Note: the PDK is modified. The flow below ran on ASAP7 with modified .lib files, in which the cells' delays, pin capacitances and power were randomly rescaled. The results are therefore not those of the original ASAP7. The other PDK files (.lef, .gds, wire RC) are unchanged.

File: config.mk
export PLATFORM = asap7
export DESIGN_NAME = pipe_hazard_ctrl
export DESIGN_NICKNAME = d
export VERILOG_FILES = /design/src/rtl/pipe_hazard_ctrl.sv
export SDC_FILE = /design/constraint.sdc
export NUM_CORES = 1
export LEC_CHECK = 0
export BC_NLDM_LIB_FILES = /design/modified/asap7sc7p5t_AO_RVT_FF_nldm_211120.lib /design/modified/asap7sc7p5t_INVBUF_RVT_FF_nldm_220122.lib /design/modified/asap7sc7p5t_OA_RVT_FF_nldm_211120.lib /design/modified/asap7sc7p5t_SIMPLE_RVT_FF_nldm_211120.lib /design/modified/asap7sc7p5t_SEQ_RVT_FF_nldm_220123.lib
export BUFFER_PORTS_ARGS = -buffer_cell BUFx4_ASAP7_75t_R
export CORE_AREA = 0.5 0.5 4.7 4.9
export CORNER = BC
export DETAILED_ROUTE_END_ITERATION = 12
export DIE_AREA = 0 0 5.2 5.4
export GPL_TIMING_DRIVEN = 0
export PLACE_DENSITY = 0.86
export SLEW_MARGIN = 20
export SYNTH_ARGS = -nofsm -noshare
export SYNTH_HDL_FRONTEND = slang
export SYNTH_SLANG_ARGS = --single-unit
File: constraint.sdc
# times in ps, capacitances in fF
create_clock -name clk_i -period 180 [get_ports clk_i]
set_clock_uncertainty 5 [all_clocks]
set_input_delay 45 -clock clk_i [delete_from_list [all_inputs] [get_ports clk_i]]
set_output_delay 45 -clock clk_i [all_outputs]
set_load 1 [all_outputs]
File: src/rtl/pipe_hazard_ctrl.sv
// Pipeline hazard controller: load-use detection, branch/jump flush and data-memory stall FSM.
// Optional macro HAZARD_PERF_CNT_EN adds the saturating stall-cycle counter output stall_cnt_o.
module pipe_hazard_ctrl #(
    parameter int MEM_TIMEOUT = 15
) (
    input  logic       clk_i,
    input  logic       rst_i,
    input  logic       IDEX_MemRead_i,
    input  logic [4:0] IDEX_Rt_i,
    input  logic [4:0] IFID_Rs_i,
    input  logic [4:0] IFID_Rt_i,
    input  logic       Branch_i,
    input  logic       Jump_i,
    input  logic       EXMEM_MemRead_i,
    input  logic       EXMEM_MemWrite_i,
    input  logic       mem_ack_i,
    output logic       mem_req_o,
    output logic       PCWrite_o,
    output logic       IFIDWrite_o,
    output logic       IDEXBubble_o,
    output logic       IFFlush_o,
    output logic       PipeStall_o,
    output logic       mem_timeout_o,
`ifdef HAZARD_PERF_CNT_EN
    output logic [15:0] stall_cnt_o,
`endif
    output logic [1:0] state_o
);

    typedef enum logic [1:0] {
        RUN  = 2'd0,
        REQ  = 2'd1,
        DONE = 2'd2,
        ERR  = 2'd3
    } state_t;

    localparam logic [4:0] TIMEOUT_LIMIT = 5'(MEM_TIMEOUT);

    state_t     r_state;
    state_t     w_stateNext;
    logic [3:0] r_waitCnt;
    logic [3:0] w_waitCntNext;
    logic [4:0] w_waitInc;
    logic       r_memTimeout;
    logic       w_memAccess;
    logic       w_stall;
    logic       w_loadUse;

    assign w_memAccess = EXMEM_MemRead_i | EXMEM_MemWrite_i;
    assign w_waitInc   = {1'b0, r_waitCnt} + 5'd1;

    always_ff @(posedge clk_i) begin
        if (rst_i) begin
            r_state      <= RUN;
            r_waitCnt    <= 4'd0;
            r_memTimeout <= 1'b0;
        end else begin
            r_state   <= w_stateNext;
            r_waitCnt <= w_waitCntNext;
            if (w_stateNext == ERR)
                r_memTimeout <= 1'b1;
        end
    end

    // An ack arriving on the timeout cycle still completes the access.
    always_comb begin
        w_stateNext   = r_state;
        w_waitCntNext = 4'd0;
        w_stall       = 1'b0;
        mem_req_o     = 1'b0;
        case (r_state)
            RUN: begin
                if (w_memAccess) begin
                    w_stall     = 1'b1;
                    w_stateNext = REQ;
                end
            end
            REQ: begin
                mem_req_o     = 1'b1;
                w_stall       = 1'b1;
                w_waitCntNext = w_waitInc[3:0];
                if (mem_ack_i)
                    w_stateNext = DONE;
                else if (w_waitInc >= TIMEOUT_LIMIT)
                    w_stateNext = ERR;
            end
            DONE: begin
                w_stateNext = RUN;
            end
            ERR: begin
                w_stall = 1'b1;
            end
            default: begin
                w_stateNext = RUN;
            end
        endcase
        if (rst_i) begin
            mem_req_o = 1'b0;
            w_stall   = 1'b0;
        end
    end

    assign w_loadUse = IDEX_MemRead_i && (IDEX_Rt_i != 5'd0) &&
                       ((IDEX_Rt_i == IFID_Rs_i) || (IDEX_Rt_i == IFID_Rt_i));

    // Priority: memory stall, then load-use bubble, then control-flow flush.
    always_comb begin
        PCWrite_o    = 1'b0;
        IFIDWrite_o  = 1'b0;
        IDEXBubble_o = 1'b0;
        IFFlush_o    = 1'b0;
        if (!rst_i && !w_stall) begin
            if (w_loadUse) begin
                IDEXBubble_o = 1'b1;
            end else begin
                PCWrite_o   = 1'b1;
                IFIDWrite_o = 1'b1;
                IFFlush_o   = Branch_i | Jump_i;
            end
        end
    end

    assign PipeStall_o   = w_stall;
    assign mem_timeout_o = r_memTimeout;
    assign state_o       = r_state;

`ifdef HAZARD_PERF_CNT_EN
    logic [15:0] r_stallCnt;

    always_ff @(posedge clk_i) begin
        if (rst_i)
            r_stallCnt <= 16'd0;
        else if (!PCWrite_o && (r_stallCnt != 16'hFFFF))
            r_stallCnt <= r_stallCnt + 16'd1;
    end

    assign stall_cnt_o = r_stallCnt;
`endif

endmodule

File: asap7_excerpts/config.mk
# Excerpt of asap7/config.mk
# A value set with ?= is a default, which the design's own settings replace.
export DONT_USE_CELLS          = *x1p*_ASAP7* *xp*_ASAP7*
export DONT_USE_CELLS          += SDF* ICG*
export PLACE_DENSITY ?= 0.60
export MIN_ROUTING_LAYER       ?= M2
export MIN_CLK_ROUTING_LAYER   ?= M4
export MAX_ROUTING_LAYER       ?= M7
File: asap7_excerpts/tech.lef
# Excerpt of asap7/lef/asap7_tech_1x_201209.lef
LAYER M1
  TYPE ROUTING ;
  DIRECTION VERTICAL ;
  PITCH 0.036 ;
  WIDTH 0.018 ;
END M1
LAYER M2
  TYPE ROUTING ;
  DIRECTION HORIZONTAL ;
  WIDTH 0.018 ;
  PITCH 0.045 0.036 ;
END M2
LAYER M3
  TYPE ROUTING ;
  DIRECTION VERTICAL ;
  PITCH 0.036 ;
  WIDTH 0.018 ;
END M3
LAYER M4
  TYPE ROUTING ;
  DIRECTION HORIZONTAL ;
  PITCH 0.048 ;
  WIDTH 0.024 ;
END M4
LAYER M5
  TYPE ROUTING ;
  DIRECTION VERTICAL ;
  PITCH 0.048 ;
  WIDTH 0.024 ;
END M5
LAYER M6
  TYPE ROUTING ;
  DIRECTION HORIZONTAL ;
  PITCH 0.064 ;
  WIDTH 0.032 ;
END M6
LAYER M7
  TYPE ROUTING ;
  DIRECTION VERTICAL ;
  PITCH 0.064 ;
  WIDTH 0.032 ;
  TYPE ROUTING ;
  DIRECTION VERTICAL ;
END M7
# Excerpt of asap7/lef/asap7sc7p5t_28_R_1x_220121a.lef
SITE asap7sc7p5t
  CLASS CORE ;
  SIZE 0.054 BY 0.270 ;
END asap7sc7p5t
File: asap7_excerpts/setRC.tcl
# Excerpt of asap7/setRC.tcl
# Resistance in kohm and capacitance in fF, per um of wire. Final timing uses extracted values instead.
set_layer_rc -layer M2 -resistance 4.62311E-02 -capacitance 1.84542E-01
set_layer_rc -layer M3 -resistance 3.63251E-02 -capacitance 1.53955E-01
set_layer_rc -layer M4 -resistance 2.03083E-02 -capacitance 1.89434E-01
set_layer_rc -layer M5 -resistance 1.93005E-02 -capacitance 1.71593E-01
set_layer_rc -layer M6 -resistance 1.18619E-02 -capacitance 1.76146E-01
set_layer_rc -layer M7 -resistance 1.25311E-02 -capacitance 1.47030E-01
set_wire_rc -signal -resistance 3.23151E-02 -capacitance 1.73323E-01
set_wire_rc -clock -resistance 5.13971E-02 -capacitance 1.44549E-01
File: asap7_excerpts/modified/cells.lib
/* modified .lib: these are not the original PDK's values */
/* Excerpt of the modified library that the flow read. Cells: for some kinds of gate, the type with
   the most instances after synthesis of the first run. It also covers part of the worst setup path
   after synthesis of the first run. Some of that path's arcs have their delay table, with only the
   index points near the path's slews and loads. Where several tables fit an arc's edges, the
   slowest sets its delay; tables that set no delay on this path are left out. Further tables are
   examples, with their first few index points only. Units and nominal conditions, the same in each
   file, are given once. Everything else is left out. */
/* /design/modified/asap7sc7p5t_AO_RVT_FF_nldm_211120.lib (modified) */
library (asap7sc7p5t_AO_RVT_FF_nldm_211120) {
  delay_model : table_lookup;
  capacitive_load_unit (1,ff);
  leakage_power_unit : "1pW";
  time_unit : "1ps";
  voltage_unit : "1V";
  input_threshold_pct_fall : 50;
  input_threshold_pct_rise : 50;
  nom_voltage : 0.77;
  output_threshold_pct_fall : 50;
  output_threshold_pct_rise : 50;
  slew_lower_threshold_pct_fall : 10;
  slew_lower_threshold_pct_rise : 10;
  slew_upper_threshold_pct_fall : 90;
  slew_upper_threshold_pct_rise : 90;
  lu_table_template (delay_template_7x7_x1) {
    variable_1 : input_net_transition;
    variable_2 : total_output_net_capacitance;
  }
  cell (AO21x2_ASAP7_75t_R) {
    area : 0.10206;
    pin (Y) {
      direction : output;
      function : "(A1 * A2) + (B)";
      max_capacitance : 92.16;
      timing () {
        related_pin : "A1";
        timing_sense : positive_unate;
        timing_type : combinational;
        cell_fall (delay_template_7x7_x1) {
          index_1 ("5, 10");
          index_2 ("1.44, 2.88");
          values ( \
            "16.0671, 18.3583", \
            "17.3582, 19.6459" \
          );
        }
      }
    }
    pin (A1) {
      direction : input;
      capacitance : 0.663009;
    }
    pin (A2) {
      direction : input;
      capacitance : 0.680047;
    }
    pin (B) {
      direction : input;
      capacitance : 0.680318;
    }
  }
  cell (AOI21x1_ASAP7_75t_R) {
    area : 0.11664;
    leakage_power () {
      value : 58.9786;
    }
    pin (Y) {
      direction : output;
      function : "(!A1 * !B) + (!A2 * !B)";
      max_capacitance : 23.04;
    }
    pin (A1) {
      direction : input;
      capacitance : 1.32658;
    }
    pin (A2) {
      direction : input;
      capacitance : 1.16605;
    }
    pin (B) {
      direction : input;
      capacitance : 1.32853;
    }
  }
}
/* /design/modified/asap7sc7p5t_INVBUF_RVT_FF_nldm_220122.lib (modified) */
library (asap7sc7p5t_INVBUF_RVT_FF_nldm_211120) {
  lu_table_template (delay_template_7x7_x1) {
    variable_1 : input_net_transition;
    variable_2 : total_output_net_capacitance;
  }
  cell (BUFx2_ASAP7_75t_R) {
    area : 0.0729;
    leakage_power () {
      value : 63.4944;
    }
    pin (Y) {
      direction : output;
      function : "A";
      max_capacitance : 92.16;
      timing () {
        related_pin : "A";
        timing_sense : positive_unate;
        timing_type : combinational;
        cell_rise (delay_template_7x7_x1) {
          index_1 ("5, 10, 20");
          index_2 ("1.44, 2.88, 5.76");
          values ( \
            "9.75308, 11.5108, 14.6276", \
            "10.925, 12.6782, 15.797", \
            "13.0019, 14.7442, 17.855" \
          );
        }
      }
    }
    pin (A) {
      direction : input;
      capacitance : 0.478945;
    }
  }
  cell (INVx1_ASAP7_75t_R) {
    area : 0.04374;
    leakage_power () {
      value : 25.1145;
    }
    pin (Y) {
      direction : output;
      function : "!A";
      max_capacitance : 46.08;
      timing () {
        related_pin : "A";
        timing_sense : negative_unate;
        timing_type : combinational;
        cell_rise (delay_template_7x7_x1) {
          index_1 ("5, 10, 20");
          index_2 ("0.72, 1.44");
          values ( \
            "5.35398, 7.38976", \
            "6.87759, 9.12331", \
            "9.03379, 12.0168" \
          );
        }
      }
    }
    pin (A) {
      direction : input;
      capacitance : 0.519624;
    }
  }
}
/* /design/modified/asap7sc7p5t_OA_RVT_FF_nldm_211120.lib (modified) */
library (asap7sc7p5t_OA_RVT_FF_nldm_211120) {
  lu_table_template (delay_template_7x7_x1) {
    variable_1 : input_net_transition;
    variable_2 : total_output_net_capacitance;
  }
  cell (OA211x2_ASAP7_75t_R) {
    area : 0.11664;
    pin (Y) {
      direction : output;
      function : "(A1 * B * C) + (A2 * B * C)";
      max_capacitance : 92.16;
      timing () {
        related_pin : "C";
        timing_sense : positive_unate;
        timing_type : combinational;
        when : "(A1 * A2 * B)";
        cell_fall (delay_template_7x7_x1) {
          index_1 ("5, 10");
          index_2 ("1.44, 2.88, 5.76");
          values ( \
            "24.4293, 27.0433, 31.1963", \
            "25.8035, 28.4295, 32.5939" \
          );
        }
      }
    }
    pin (A1) {
      direction : input;
      capacitance : 0.481638;
    }
    pin (A2) {
      direction : input;
      capacitance : 0.507673;
    }
    pin (B) {
      direction : input;
      capacitance : 0.388945;
    }
    pin (C) {
      direction : input;
      capacitance : 0.398062;
    }
  }
  cell (OAI21x1_ASAP7_75t_R) {
    area : 0.11664;
    leakage_power () {
      value : 101.648;
    }
    pin (Y) {
      direction : output;
      function : "(!A1 * !A2) + (!B)";
      max_capacitance : 46.08;
    }
    pin (A1) {
      direction : input;
      capacitance : 1.1029;
    }
    pin (A2) {
      direction : input;
      capacitance : 0.960239;
    }
    pin (B) {
      direction : input;
      capacitance : 1.22721;
    }
  }
}
/* /design/modified/asap7sc7p5t_SIMPLE_RVT_FF_nldm_211120.lib (modified) */
library (asap7sc7p5t_SIMPLE_RVT_FF_nldm_250407) {
  lu_table_template (delay_template_7x7) {
    variable_1 : input_net_transition;
    variable_2 : total_output_net_capacitance;
  }
  power_lut_template (power_template_7x7) {
    variable_1 : input_transition_time;
    variable_2 : total_output_net_capacitance;
  }
  cell (AND2x2_ASAP7_75t_R) {
    area : 0.08748;
    cell_leakage_power : 91.3895;
    leakage_power () {
      value : 91.3895;
    }
    pin (Y) {
      direction : output;
      function : "(A * B)";
      max_capacitance : 92.16;
      timing () {
        related_pin : "A";
        timing_sense : positive_unate;
        timing_type : combinational;
        cell_rise (delay_template_7x7) {
          index_1 ("5, 10, 20");
          index_2 ("1.44, 2.88");
          values ( \
            "13.487, 15.7964", \
            "14.3872, 16.6944", \
            "15.9938, 18.3132" \
          );
        }
      }
      internal_power () {
        related_pin : "B";
        rise_power (power_template_7x7) {
          index_1 ("5, 10, 20");
          index_2 ("1.44, 2.88, 5.76");
          values ( \
            "0.542826, 0.560953, 0.5784", \
            "0.534617, 0.550462, 0.569675", \
            "0.524288, 0.534088, 0.554668" \
          );
        }
      }
    }
    pin (A) {
      direction : input;
      capacitance : 0.503319;
    }
    pin (B) {
      direction : input;
      capacitance : 0.51354;
    }
  }
  cell (NAND2x1_ASAP7_75t_R) {
    area : 0.08748;
    cell_leakage_power : 70.1019;
    leakage_power () {
      value : 70.1019;
    }
    pin (Y) {
      direction : output;
      function : "(!A) + (!B)";
      max_capacitance : 46.08;
      timing () {
        related_pin : "A";
        timing_sense : negative_unate;
        timing_type : combinational;
        cell_rise (delay_template_7x7) {
          index_1 ("5, 10");
          index_2 ("0.72, 1.44");
          values ( \
            "8.91818, 11.2208", \
            "10.8031, 13.1194" \
          );
        }
      }
    }
    pin (A) {
      direction : input;
      capacitance : 1.08977;
    }
    pin (B) {
      direction : input;
      capacitance : 1.09136;
    }
  }
  cell (NOR2x1_ASAP7_75t_R) {
    area : 0.08748;
    cell_leakage_power : 39.9094;
    leakage_power () {
      value : 39.9094;
    }
    pin (Y) {
      direction : output;
      function : "(!A * !B)";
      max_capacitance : 46.08;
      timing () {
        related_pin : "A";
        timing_sense : negative_unate;
        timing_type : combinational;
        cell_rise (delay_template_7x7) {
          index_1 ("5, 10");
          index_2 ("0.72, 1.44");
          values ( \
            "5.28561, 6.75721", \
            "6.23502, 7.75359" \
          );
        }
      }
    }
    pin (A) {
      direction : input;
      capacitance : 0.947813;
    }
    pin (B) {
      direction : input;
      capacitance : 0.960645;
    }
  }
  cell (OR3x1_ASAP7_75t_R) {
    area : 0.08748;
    cell_leakage_power : 57.5173;
    leakage_power () {
      value : 57.5173;
    }
    pin (Y) {
      direction : output;
      function : "(A) + (B) + (C)";
      max_capacitance : 46.08;
    }
    pin (A) {
      direction : input;
      capacitance : 0.660232;
    }
    pin (B) {
      direction : input;
      capacitance : 0.619319;
    }
    pin (C) {
      direction : input;
      capacitance : 0.652731;
    }
  }
  cell (OR5x1_ASAP7_75t_R) {
    area : 0.11664;
    pin (Y) {
      direction : output;
      function : "(A) + (B) + (C) + (D) + (E)";
      max_capacitance : 46.08;
      timing () {
        related_pin : "D";
        timing_sense : positive_unate;
        timing_type : combinational;
        cell_fall (delay_template_7x7) {
          index_1 ("5, 10");
          index_2 ("0.72, 1.44");
          values ( \
            "22.3311, 24.6169", \
            "23.0031, 25.2903" \
          );
        }
      }
    }
    pin (A) {
      direction : input;
      capacitance : 0.573013;
    }
    pin (B) {
      direction : input;
      capacitance : 0.527703;
    }
    pin (C) {
      direction : input;
      capacitance : 0.525679;
    }
    pin (D) {
      direction : input;
      capacitance : 0.526089;
    }
    pin (E) {
      direction : input;
      capacitance : 0.567265;
    }
  }
  cell (XOR2x2_ASAP7_75t_R) {
    area : 0.16038;
    cell_leakage_power : 111.981;
    leakage_power () {
      value : 111.981;
    }
    pin (Y) {
      direction : output;
      function : "(A * !B) + (!A * B)";
      max_capacitance : 92.16;
      timing () {
        related_pin : "B";
        timing_sense : negative_unate;
        timing_type : combinational;
        when : "A";
        cell_fall (delay_template_7x7) {
          index_1 ("5, 10, 20");
          index_2 ("1.44, 2.88");
          values ( \
            "17.7662, 19.7483", \
            "18.6168, 20.6002", \
            "20.0128, 22.0014" \
          );
        }
      }
      internal_power () {
        related_pin : "B";
        rise_power (power_template_7x7) {
          index_1 ("5, 10, 20");
          index_2 ("1.44, 2.88, 5.76");
          values ( \
            "0.748239, 0.756054, 0.768947", \
            "0.741154, 0.750548, 0.76075", \
            "0.737141, 0.745953, 0.757382" \
          );
        }
      }
    }
    pin (A) {
      direction : input;
      capacitance : 0.995826;
    }
    pin (B) {
      direction : input;
      capacitance : 1.08174;
    }
  }
}
/* /design/modified/asap7sc7p5t_SEQ_RVT_FF_nldm_220123.lib (modified) */
library (asap7sc7p5t_SEQ_RVT_FF_nldm_220123) {
  lu_table_template (delay_template_7x7) {
    variable_1 : input_net_transition;
    variable_2 : total_output_net_capacitance;
  }
  power_lut_template (passive_power_template_7x1) {
    variable_1 : input_transition_time;
  }
  cell (DFFHQNx1_ASAP7_75t_R) {
    area : 0.2916;
    leakage_power () {
      value : 128.093;
    }
    pin (QN) {
      direction : output;
      function : "IQN";
      max_capacitance : 46.08;
      timing () {
        related_pin : "CLK";
        timing_sense : non_unate;
        timing_type : rising_edge;
        cell_rise (delay_template_7x7) {
          index_1 ("5, 10, 20");
          index_2 ("0.72, 1.44");
          values ( \
            "42.5312, 46.7286", \
            "44.513, 48.6603", \
            "47.7435, 51.9435" \
          );
        }
      }
    }
    pin (CLK) {
      direction : input;
      capacitance : 0.54811;
      internal_power () {
        when : "(!D * !QN)";
        fall_power (passive_power_template_7x1) {
          index_1 ("5, 10");
          values ( \
            "0.489058, 0.485111" \
          );
        }
      }
    }
    pin (D) {
      direction : input;
      capacitance : 0.652417;
    }
    ff (IQN,IQNN) {
      clocked_on : "CLK";
      next_state : "!D";
    }
  }
}
Results with the modified .lib:
# Yosys cells after proc, flatten, opt, wreduce, memory -nomap -nowiden
# Cells that the tools add are included.
# word_totals
reg_bits	7
elab_cells	39
# classes
add_sub_neg	1
magnitude_cmp	1
n_eq_ne	6
n_mux	15
bitwise_logic	3
reduce_logical	10
# op_table
op	count
$eq 5x5->1	2
$mux 1	10
$eq 2x2->1 const B	3
$mux 2	3
$pmux 2 s3	1
$add 4x1->5 const B	1
$ge 5x4->1 const B	1
$reduce_bool 5->1	1
$reduce_or 2->1	2
$logic_and 1x1->1	3
$eq 2x1->1 const B	1
$logic_not 1->1	2
$logic_not 2->1	1
$or 1x1->1	2
$pmux 1 s2	1
$logic_or 1x1->1	1
$not 1->1	1

# Depth between registers and ports, before layout
# Gate-level depths: netlist of the first run.
# logic_depth
depth_word	7
mapped_depth	5

# Worst setup path before layout of the first run
# Ideal clock, no wire load.
# synth_timing
path_type	in2out
start	in IFID_Rs_i[0]
end	out IFFlush_o
arrival_ps	125.0
required_time_ps	130.0
path_slack_ps	5.0
path_stages	4
cell_sequence	XOR2x2 > OR5x1 > AO21x2 > OA211x2
# synth_via
elab_chain_cells	5
# synth_rtl
item	line	rtl
start: declaration	10	input logic [4:0] IFID_Rs_i,
$eq 5x5->1	104	((IDEX_Rt_i == IFID_Rs_i) || (IDEX_Rt_i == IFID_Rt_i));
$logic_or 1x1->1	104	
$logic_and 1x1->1	103	assign w_loadUse = IDEX_MemRead_i && (IDEX_Rt_i != 5'd0) &&
$mux 1	113	if (w_loadUse) begin
$mux 1	112	if (!rst_i && !w_stall) begin
end: declaration	21	output logic IFFlush_o,
# No other way between the ends.

# Worst setup path in the final report of the first run
# layout_timing
start	in IDEX_Rt_i[3]
end	out IFFlush_o
# layout_via
elab_chain_cells	5
word_cells_on_any_way	8
cone_classes	2 x eq/ne; 2 x mux; 4 x reduce/logical
# layout_rtl
item	line	rtl
start: declaration	9	input logic [4:0] IDEX_Rt_i,
$eq 5x5->1 or $reduce_bool 5->1 (tied branches)	104, 103	
$logic_or 1x1->1 or $logic_and 1x1->1 (tied branches)	104, 103	
$logic_and 1x1->1 *	103	
$mux 1 *	113	
$mux 1 *	112	
# Every way passes the cells marked *; elsewhere a longest branch is shown, timed or not.

# Cells and area after synthesis of the first run, for the excerpt's cell types
# synth_cell_usage
cell	count	area_um2
XOR2x2	11	1.764
DFFHQNx1	7	2.041
INVx1	7	0.306
AND2x2	6	0.525
OR3x1	4	0.350
OR5x1	3	0.350
OAI21x1	2	0.233
BUFx2	2	0.146
AOI21x1	1	0.117
OA211x2	1	0.117
AO21x2	1	0.102
NAND2x1	1	0.087
NOR2x1	1	0.087
types not in the excerpt (3)	6	0.671
total	53	6.896

# Slew, load and delay along the worst setup path after synthesis of the first run
# Ideal clock, no wire load.
# synth_path_start
path_type	in2out
input_arrival_ps	45.0
# synth_path_arcs
cell	pins	edges	input_slew_ps	load_cap_fF	cell_delay_ps	t_out_ps
XOR2x2	B to Y	rise to fall	0.0	0.53	15.7	60.7
OR5x1	D to Y	fall to fall	5.8	0.66	22.2	82.9
AO21x2	A1 to Y	fall to fall	7.9	1.86	17.5	100.4
OA211x2	C to Y	fall to fall	8.5	1.00	24.6	125.0
# synth_path_end
arrival_ps	125.0
required_time_ps	130.0
path_slack_ps	5.0

Results with the modified .lib:
==> results of run 1 <==
## power by group through the flow
stage,clock (W),sequential [W],combinational [W]
5_1_grt,0.0000575,0.0000442,0.0000661
4_1_cts,0.0000554,0.0000440,0.0000598
3_3_place_gp,0,0.0000462,0.0000512
3_5_place_dp,0,0.0000463,0.0000517
6_report,0.0000549,0.0000441,0.0000637
2_1_floorplan,0,0.0000459,0.0000220
## flip-flops by register name, summed over array words and instances, names as in the netlist
name	count
r_waitCnt	4
state_o	2
mem_timeout_o	1
## stage by stage
stage / hold slack [ps] / utilization, % / total power, W / instances / area [sq um]
after floorplan: 32.1 / - / 0.0000679 / 53 / 6.90
after global placement: 36.0 / 61.2 / 0.0000974 / 116 / 11.0
after detailed placement: 36.0 / 61.2 / 0.0000980 / 116 / 11.0
after CTS: 23.7 / 67.5 / 0.000159 / 122 / 12.1
after global routing: 23.6 / 69.4 / 0.000168 / 124 / 12.5
final: 23.9 / 69.4 / 0.000163 / 124 / 12.5
## metal layers
metal | GRT usage [%] | part of all wire (%)
M7 | 0 | 0
M6 | 0 | 0
M5 | 4.43 | 5.6
M4 | 3.77 | 10
M3 | 15.8 | 52
M2 | 11.8 | 31
## worst min path at each step
| stage | slack [ps] | startpoint | to | depth (start not counted) |
|---|---|---|---|---|
| final | 24 | rst_i | mem_timeout_o | 2 |
| after CTS | 24 | rst_i | mem_timeout_o | 2 |
| after global routing | 24 | rst_i | mem_timeout_o | 2 |
| after global placement | 36 | mem_timeout_o | mem_timeout_o | 1 |
| after floorplan | 32 | rst_i | mem_timeout_o | 1 |
| after detailed placement | 36 | mem_timeout_o | mem_timeout_o | 1 |
## timing repair
item                                    CTS  global route
endpoints found under the setup margin    5             5
setup buffers                             2             3
gates resized for setup                  26             3
pin swaps                                13             4
## cells in the final DEF (no fill, tap or decap), types with 2 or more instances in the layout
cell	n
AND2x2	5
AND3x1	3
BUFx2	3
BUFx3	6
BUFx4	14
BUFx4f	11
BUFx6f	6
DFFHQNx1	7
INVx1	6
OAI21x1	2
OR3x1	4
OR5x1	3
XOR2x2	11
## final cells by class
cell class | instances | area [sq um] | share of cell area, %
Buffer | 1 | 0.146 | 1.17
Clock buffer | 4 | 0.306 | 2.46
Inverter | 7 | 0.321 | 2.57
Multi-Input combinational cell | 37 | 4.58 | 36.7
Sequential cell | 7 | 2.04 | 16.4
Tap cell | 32 | 0.933 | 7.49
Timing Repair Buffer | 36 | 4.14 | 33.2
## worst max-delay path: stages
cell     delay, ps
BUFx12f          7
XOR2x2          17
OR5x1           23
AO21x2          19
OA211x2         24
BUFx6f           9
## logic make-up (layout without fill, tap and decap cells)
kind of cell / Yosys count / after routing / synth area share (%)
xor gates and xnor gates: 12 / 12 / 28.1
DFF: 7 / 7 / 29.6
AOI/OAI and AO/OA: 6 / 6 / 10.4
and+or+nand+nor: 19 / 19 / 25.4
buffers and inverters: 9 / 48 / 6.55
==> run summary, run 1 <==
Flop pwr share -> 27.1%
Sequential share of the synthesized area -> 29.6%
Syn Nets -> 76
Setup violators final -> 3
Clk buf depth -> 2
Inserted Clock Buffers -> 3
# fillers -> 94
CTS sink count -> 7
WL/cell -> 1.16 um
CTS tree -> done
Synth cell types -> 16
Area growth syn-to-layout -> 80.8%
Worst Setup SP -> IDEX_Rt_i[3]
GRT Residual Overflow -> 0
Fraction of registers with async set/reset -> 0%
Htree depth -> 1
Most frequent cells after synthesis -> XOR2x2 (11), DFFHQNx1 (7), INVx1 (7), AND2x2 (6)
Routed vias/inst -> 4.70
Minimum clock period -> 195 ps
Standard-cell rows -> 16
Die extent in x -> 5.20 um
Post-place setup slack -> -24.4 ps
Detailed-route DRC error count -> 0
#FFs+latches synth -> 7
Worst setup SP type -> primary input
Pleak -> 7.07 nW
R2R cell count -> 4
DR iter-0 viols -> 4
Fmax -> 5.14 GHz
CTS Hold Bufs -> 0
Die span in y -> 5.40 um
Area leader, netlist -> DFFHQNx1
I/O pin count -> 32
Count leader, synth -> XOR2x2
Worst setup path end -> IFFlush_o
N_diodes -> 0
Root Buffer -> BUFx2
Initial Util -> 38.4%
Synth top area cells -> DFFHQNx1 (30%), XOR2x2 (26%), AND2x2 (7.6%)
Max-cap viol count -> 0
Pwr Density -> 13000 nW/um^2
Vias -> 583
Comb power frac -> 39.2%
Critical path endpoint category -> output port
Routed M2 length -> 44 um
Synth warn -> 1
Vias in the first global route -> 639
Synth top area share -> 29.6%
Final Cycle Share -> 108%
Routed wire length -> 144 um
Syn Inst Count -> 53
Die ar. -> 28.1 sq um
Global-route wire length before repair -> 250 um
Flop2flop setup slack -> 51 ps
Post-detail-place hpwl -> 117 um
Syn avg cell area -> 0.130 sq um
Critical path peak fanout -> 3
IO buf count -> 31
Routability cong. -> 0.487
Worst EP arrival -> 145 ps
Sum of negative setup slack -> -29.0 ps
Largest net degree at the start of global routing -> 6
Failing checks -> negative setup slack
M4 Routed Length -> 15 um
Fraction of layout cells with a size suffix above 1 -> 67.4%
Switching Share -> 27.1%
R2R Path Start -> r_waitCnt[1]
Final hold viol count -> 0
WP data required -> 130 ps
Actual slew at the worst max-slew pin -> 38.3 ps
Peak supply drop -> 0.00460 V
Reg-to-Reg End -> mem_timeout_o
Routed wl M3 -> 75 um
Nets -> 116
Top FF cell, synth -> DFFHQNx1
Critical path type -> primary input to output port
Clock share of power -> 33.7%
Skew-Pair Late Insertion Delay -> 20 ps
Status -> complete, but fails checks
Max Slew Vio Count -> 0
RSZ-0062 raised after global routing -> true
ANT nets after route -> 0
Post-Syn Area -> 6.90 sq um
Worst-path clk slew -> 9 ps
Length of the first detailed-routing pass in iterations -> 4
Sw Pwr -> 0.0000440 W
Hold Path Class -> primary input to flip-flop
Fin worst setup slack -> -14.5 ps
Core Footprint -> 18.0 sq um
Pint -> 0.000119 W
Max_slew headroom -> 88.0%
GRT Util Overall -> 7.30%
Power figures use the tool's default switching activity.
==> run 2, diff against run 1 <==
==> constraint.sdc (replaced) <==
# times in ps, capacitances in fF
create_clock -name clk_i -period 210 [get_ports clk_i]
set_clock_uncertainty 5 [all_clocks]
set_input_delay 52.5 -clock clk_i [delete_from_list [all_inputs] [get_ports clk_i]]
set_output_delay 52.5 -clock clk_i [all_outputs]
set_load 1 [all_outputs]
Results with the modified .lib:
==> run 2 against run 1 <==
Against the previous run:
- register-to-register slack better by 24 ps
- hold slack better by 7.8 ps
- via count is 1.2% lower
- cell count is 4.0% lower
- final area is 5.5% lower
- the flow still finishes with violations (negative setup slack)
- sequential share of layout area is 0.95 points higher
- utilization is 3.8 points lower
- critical path type unchanged
==> run summary, run 2 (same netlist as run 1, synthesis figures left out) <==
Status -> complete, but fails checks (unchanged)
Failing checks -> negative setup slack (unchanged)
Placed cell areas -> 11.0 sq um (unchanged)
Fin area -> 11.8 sq um (was 12.5 sq um)
Hold Path Class -> primary input to flip-flop (unchanged)
I/O pin count -> 32 (unchanged)
Critical path peak fanout -> 3 (unchanged)
Global-route wire length before repair -> 230 um (was 250 um)
Routed wire length -> 132 um (was 144 um)
Detailed-route DRC error count -> 0 (unchanged)
ANT nets after route -> 0 (unchanged)
Fin util -> 65.6% (was 69.4%)
Worst Setup SP -> IDEX_Rt_i[0] (was IDEX_Rt_i[3])
# fillers -> 98 (was 94)
Die span in y -> 5.40 um (unchanged)
CTS sink count -> 7 (unchanged)
Worst setup SP type -> primary input (unchanged)
Peak supply drop -> 0.00356 V (was 0.00460 V)
Nets -> 111 (was 116)
Core Footprint -> 18.0 sq um (unchanged)
Most common cell after layout, fill and taps aside -> BUFx4 (unchanged)
Final hold viol count -> 0 (unchanged)
Commonest cells after routing, fill and taps aside -> BUFx4 (17), XOR2x2 (11), BUFx4f (10) (was BUFx4 (14), XOR2x2 (11), BUFx4f (11))
Htree depth -> 1 (unchanged)
Fraction of layout cells with a size suffix above 1 -> 63.2% (was 67.4%)
Post-detail-place hpwl -> 117 um (unchanged)
RSZ-0062 raised after global routing -> true (unchanged)
Worst-path clk slew -> 9 ps (about the same)
Critical path type -> primary input to output port (unchanged)
Max-cap viol count -> 0 (unchanged)
Reg-to-Reg End -> r_waitCnt[2] (was mem_timeout_o)
IO buf count -> 31 (unchanged)
Length of the first detailed-routing pass in iterations -> 1 (was 4)
Total power -> 0.000133 W (was 0.000163 W)
WHS Path Cells -> 2 (unchanged)
Routed vias/inst -> 4.84 (was 4.70)
Die extent in x -> 5.20 um (unchanged)
HP Start -> rst_i (unchanged)
Setup violators final -> 1 (was 3)
Flop2flop setup slack -> 75 ps (was 51 ps)
Skew-Pair Late Insertion Delay -> 20 ps (about the same)
Max Slew Vio Count -> 0 (unchanged)
WL/cell -> 1.11 um (was 1.16 um)
Max_slew headroom -> 86.2% (was 88.0%)
Vias -> 576 (was 583)
Die ar. -> 28.1 sq um (unchanged)
Minimum clock period -> 210 ps
Standard-cell rows -> 16 (unchanged)
GRT Util Overall -> 6.67% (was 7.30%)
Largest net degree at the start of global routing -> 6 (unchanged)
N_diodes -> 0 (unchanged)
Hold Path End -> mem_timeout_o (unchanged)
Routability cong. -> 0.487 (unchanged)
Area growth syn-to-layout -> 70.8% (was 80.8%)
Fin worst setup slack -> -0.286 ps (was -14.5 ps)
DR iter-0 viols -> 0 (was 4)
Largest register by flop count -> r_waitCnt (unchanged)
Sum of negative setup slack -> -0.286 ps (was -29.0 ps)
Pleak -> 6.39 nW (was 7.07 nW)
Pwr Density -> 11300 nW/um^2 (was 13000 nW/um^2)
Root Buffer -> BUFx2 (unchanged)
Vias in the first global route -> 620 (was 639)
Clk buf depth -> 2 (unchanged)
Final Cycle Share -> 100%
Worst EP arrival -> 153 ps (was 145 ps)
Critical path endpoint category -> output port (unchanged)
Largest register FFs -> 4 (unchanged)
Actual slew at the worst max-slew pin -> 44.2 ps (was 38.3 ps)
Inserted Clock Buffers -> 3 (unchanged)
CTS tree -> done (unchanged)
Fmax -> 4.76 GHz
R2R Path Start -> state_o[0] (was r_waitCnt[1])
CTS Hold Bufs -> 0 (unchanged)
GRT Residual Overflow -> 0 (unchanged)
Initial Util -> 38.4% (unchanged)
WP data required -> 153 ps (was 130 ps)
R2R cell count -> 4 (unchanged)
run 2: worst max path at each step:
| stage | endpoint | cells after the start |
|---|---|---|
| 2_1_floorplan | IFFlush_o | 4 |
| 3_3_place_gp | IFFlush_o | 6 |
| 3_5_place_dp | IFFlush_o | 6 |
| 4_1_cts | IFFlush_o | 6 |
| 5_1_grt | IFFlush_o | 6 |
| 6_report | IFFlush_o | 6 |
run 2: per-stage QoR:
step | instances | setup WS, ps | hold slack [ps]
after detailed placement | 116 | -9.38 | 36.0
after floorplan | 53 | 20.0 | 34.4
after CTS | 119 | -1.76 | 31.2
after global routing | 119 | -2.23 | 31.1
final | 119 | -0.286 | 31.7
after global placement | 116 | -8.94 | 36.0
run 2: metal layers:
metal	vias up	part of all wire (%)	GRT usage (%)	routed length, um
M1	240	-	-	-
M2	275	33	11.3	44
M3	46	48	13.6	64
M4	15	11	3.62	14
M5	0	5.3	4.43	7
M6	0	0	0	0
M7	-	0	0	0
run 2: worst max-delay path: stages:
cell	delay, ps
BUFx12f	7
XOR2x2	17
OR5x1	23
AO21x2	18
OA211x2	25
BUFx6f	9
run 2: repair_timing:
| item | 4_1_cts | 5_1_grt |
|---|---|---|
| resized for setup | 9 | 11 |
| endpoints found under the setup margin | 2 | 1 |
| pin swaps | 10 | 12 |
| setup buffers | 0 | 0 |
run 2: report_power, final:
| group | internal, W | switching (W) | leakage (nW) |
|---|---|---|---|
| combinational | 0.0000329 | 0.0000140 | 5.28 |
| sequential | 0.0000360 | 0.00000287 | 0.970 |
| clock | 0.0000281 | 0.0000190 | 0.143 |
run 2: cell type report:
class	instances	area, sq um	share of cell area, %
Inverter	7	0.306	2.60
Buffer	1	0.0729	0.619
Timing Repair Buffer	31	3.72	31.6
Multi-Input combinational cell	37	4.40	37.4
Tap cell	32	0.933	7.92
Sequential cell	7	2.04	17.3
Clock buffer	4	0.306	2.60
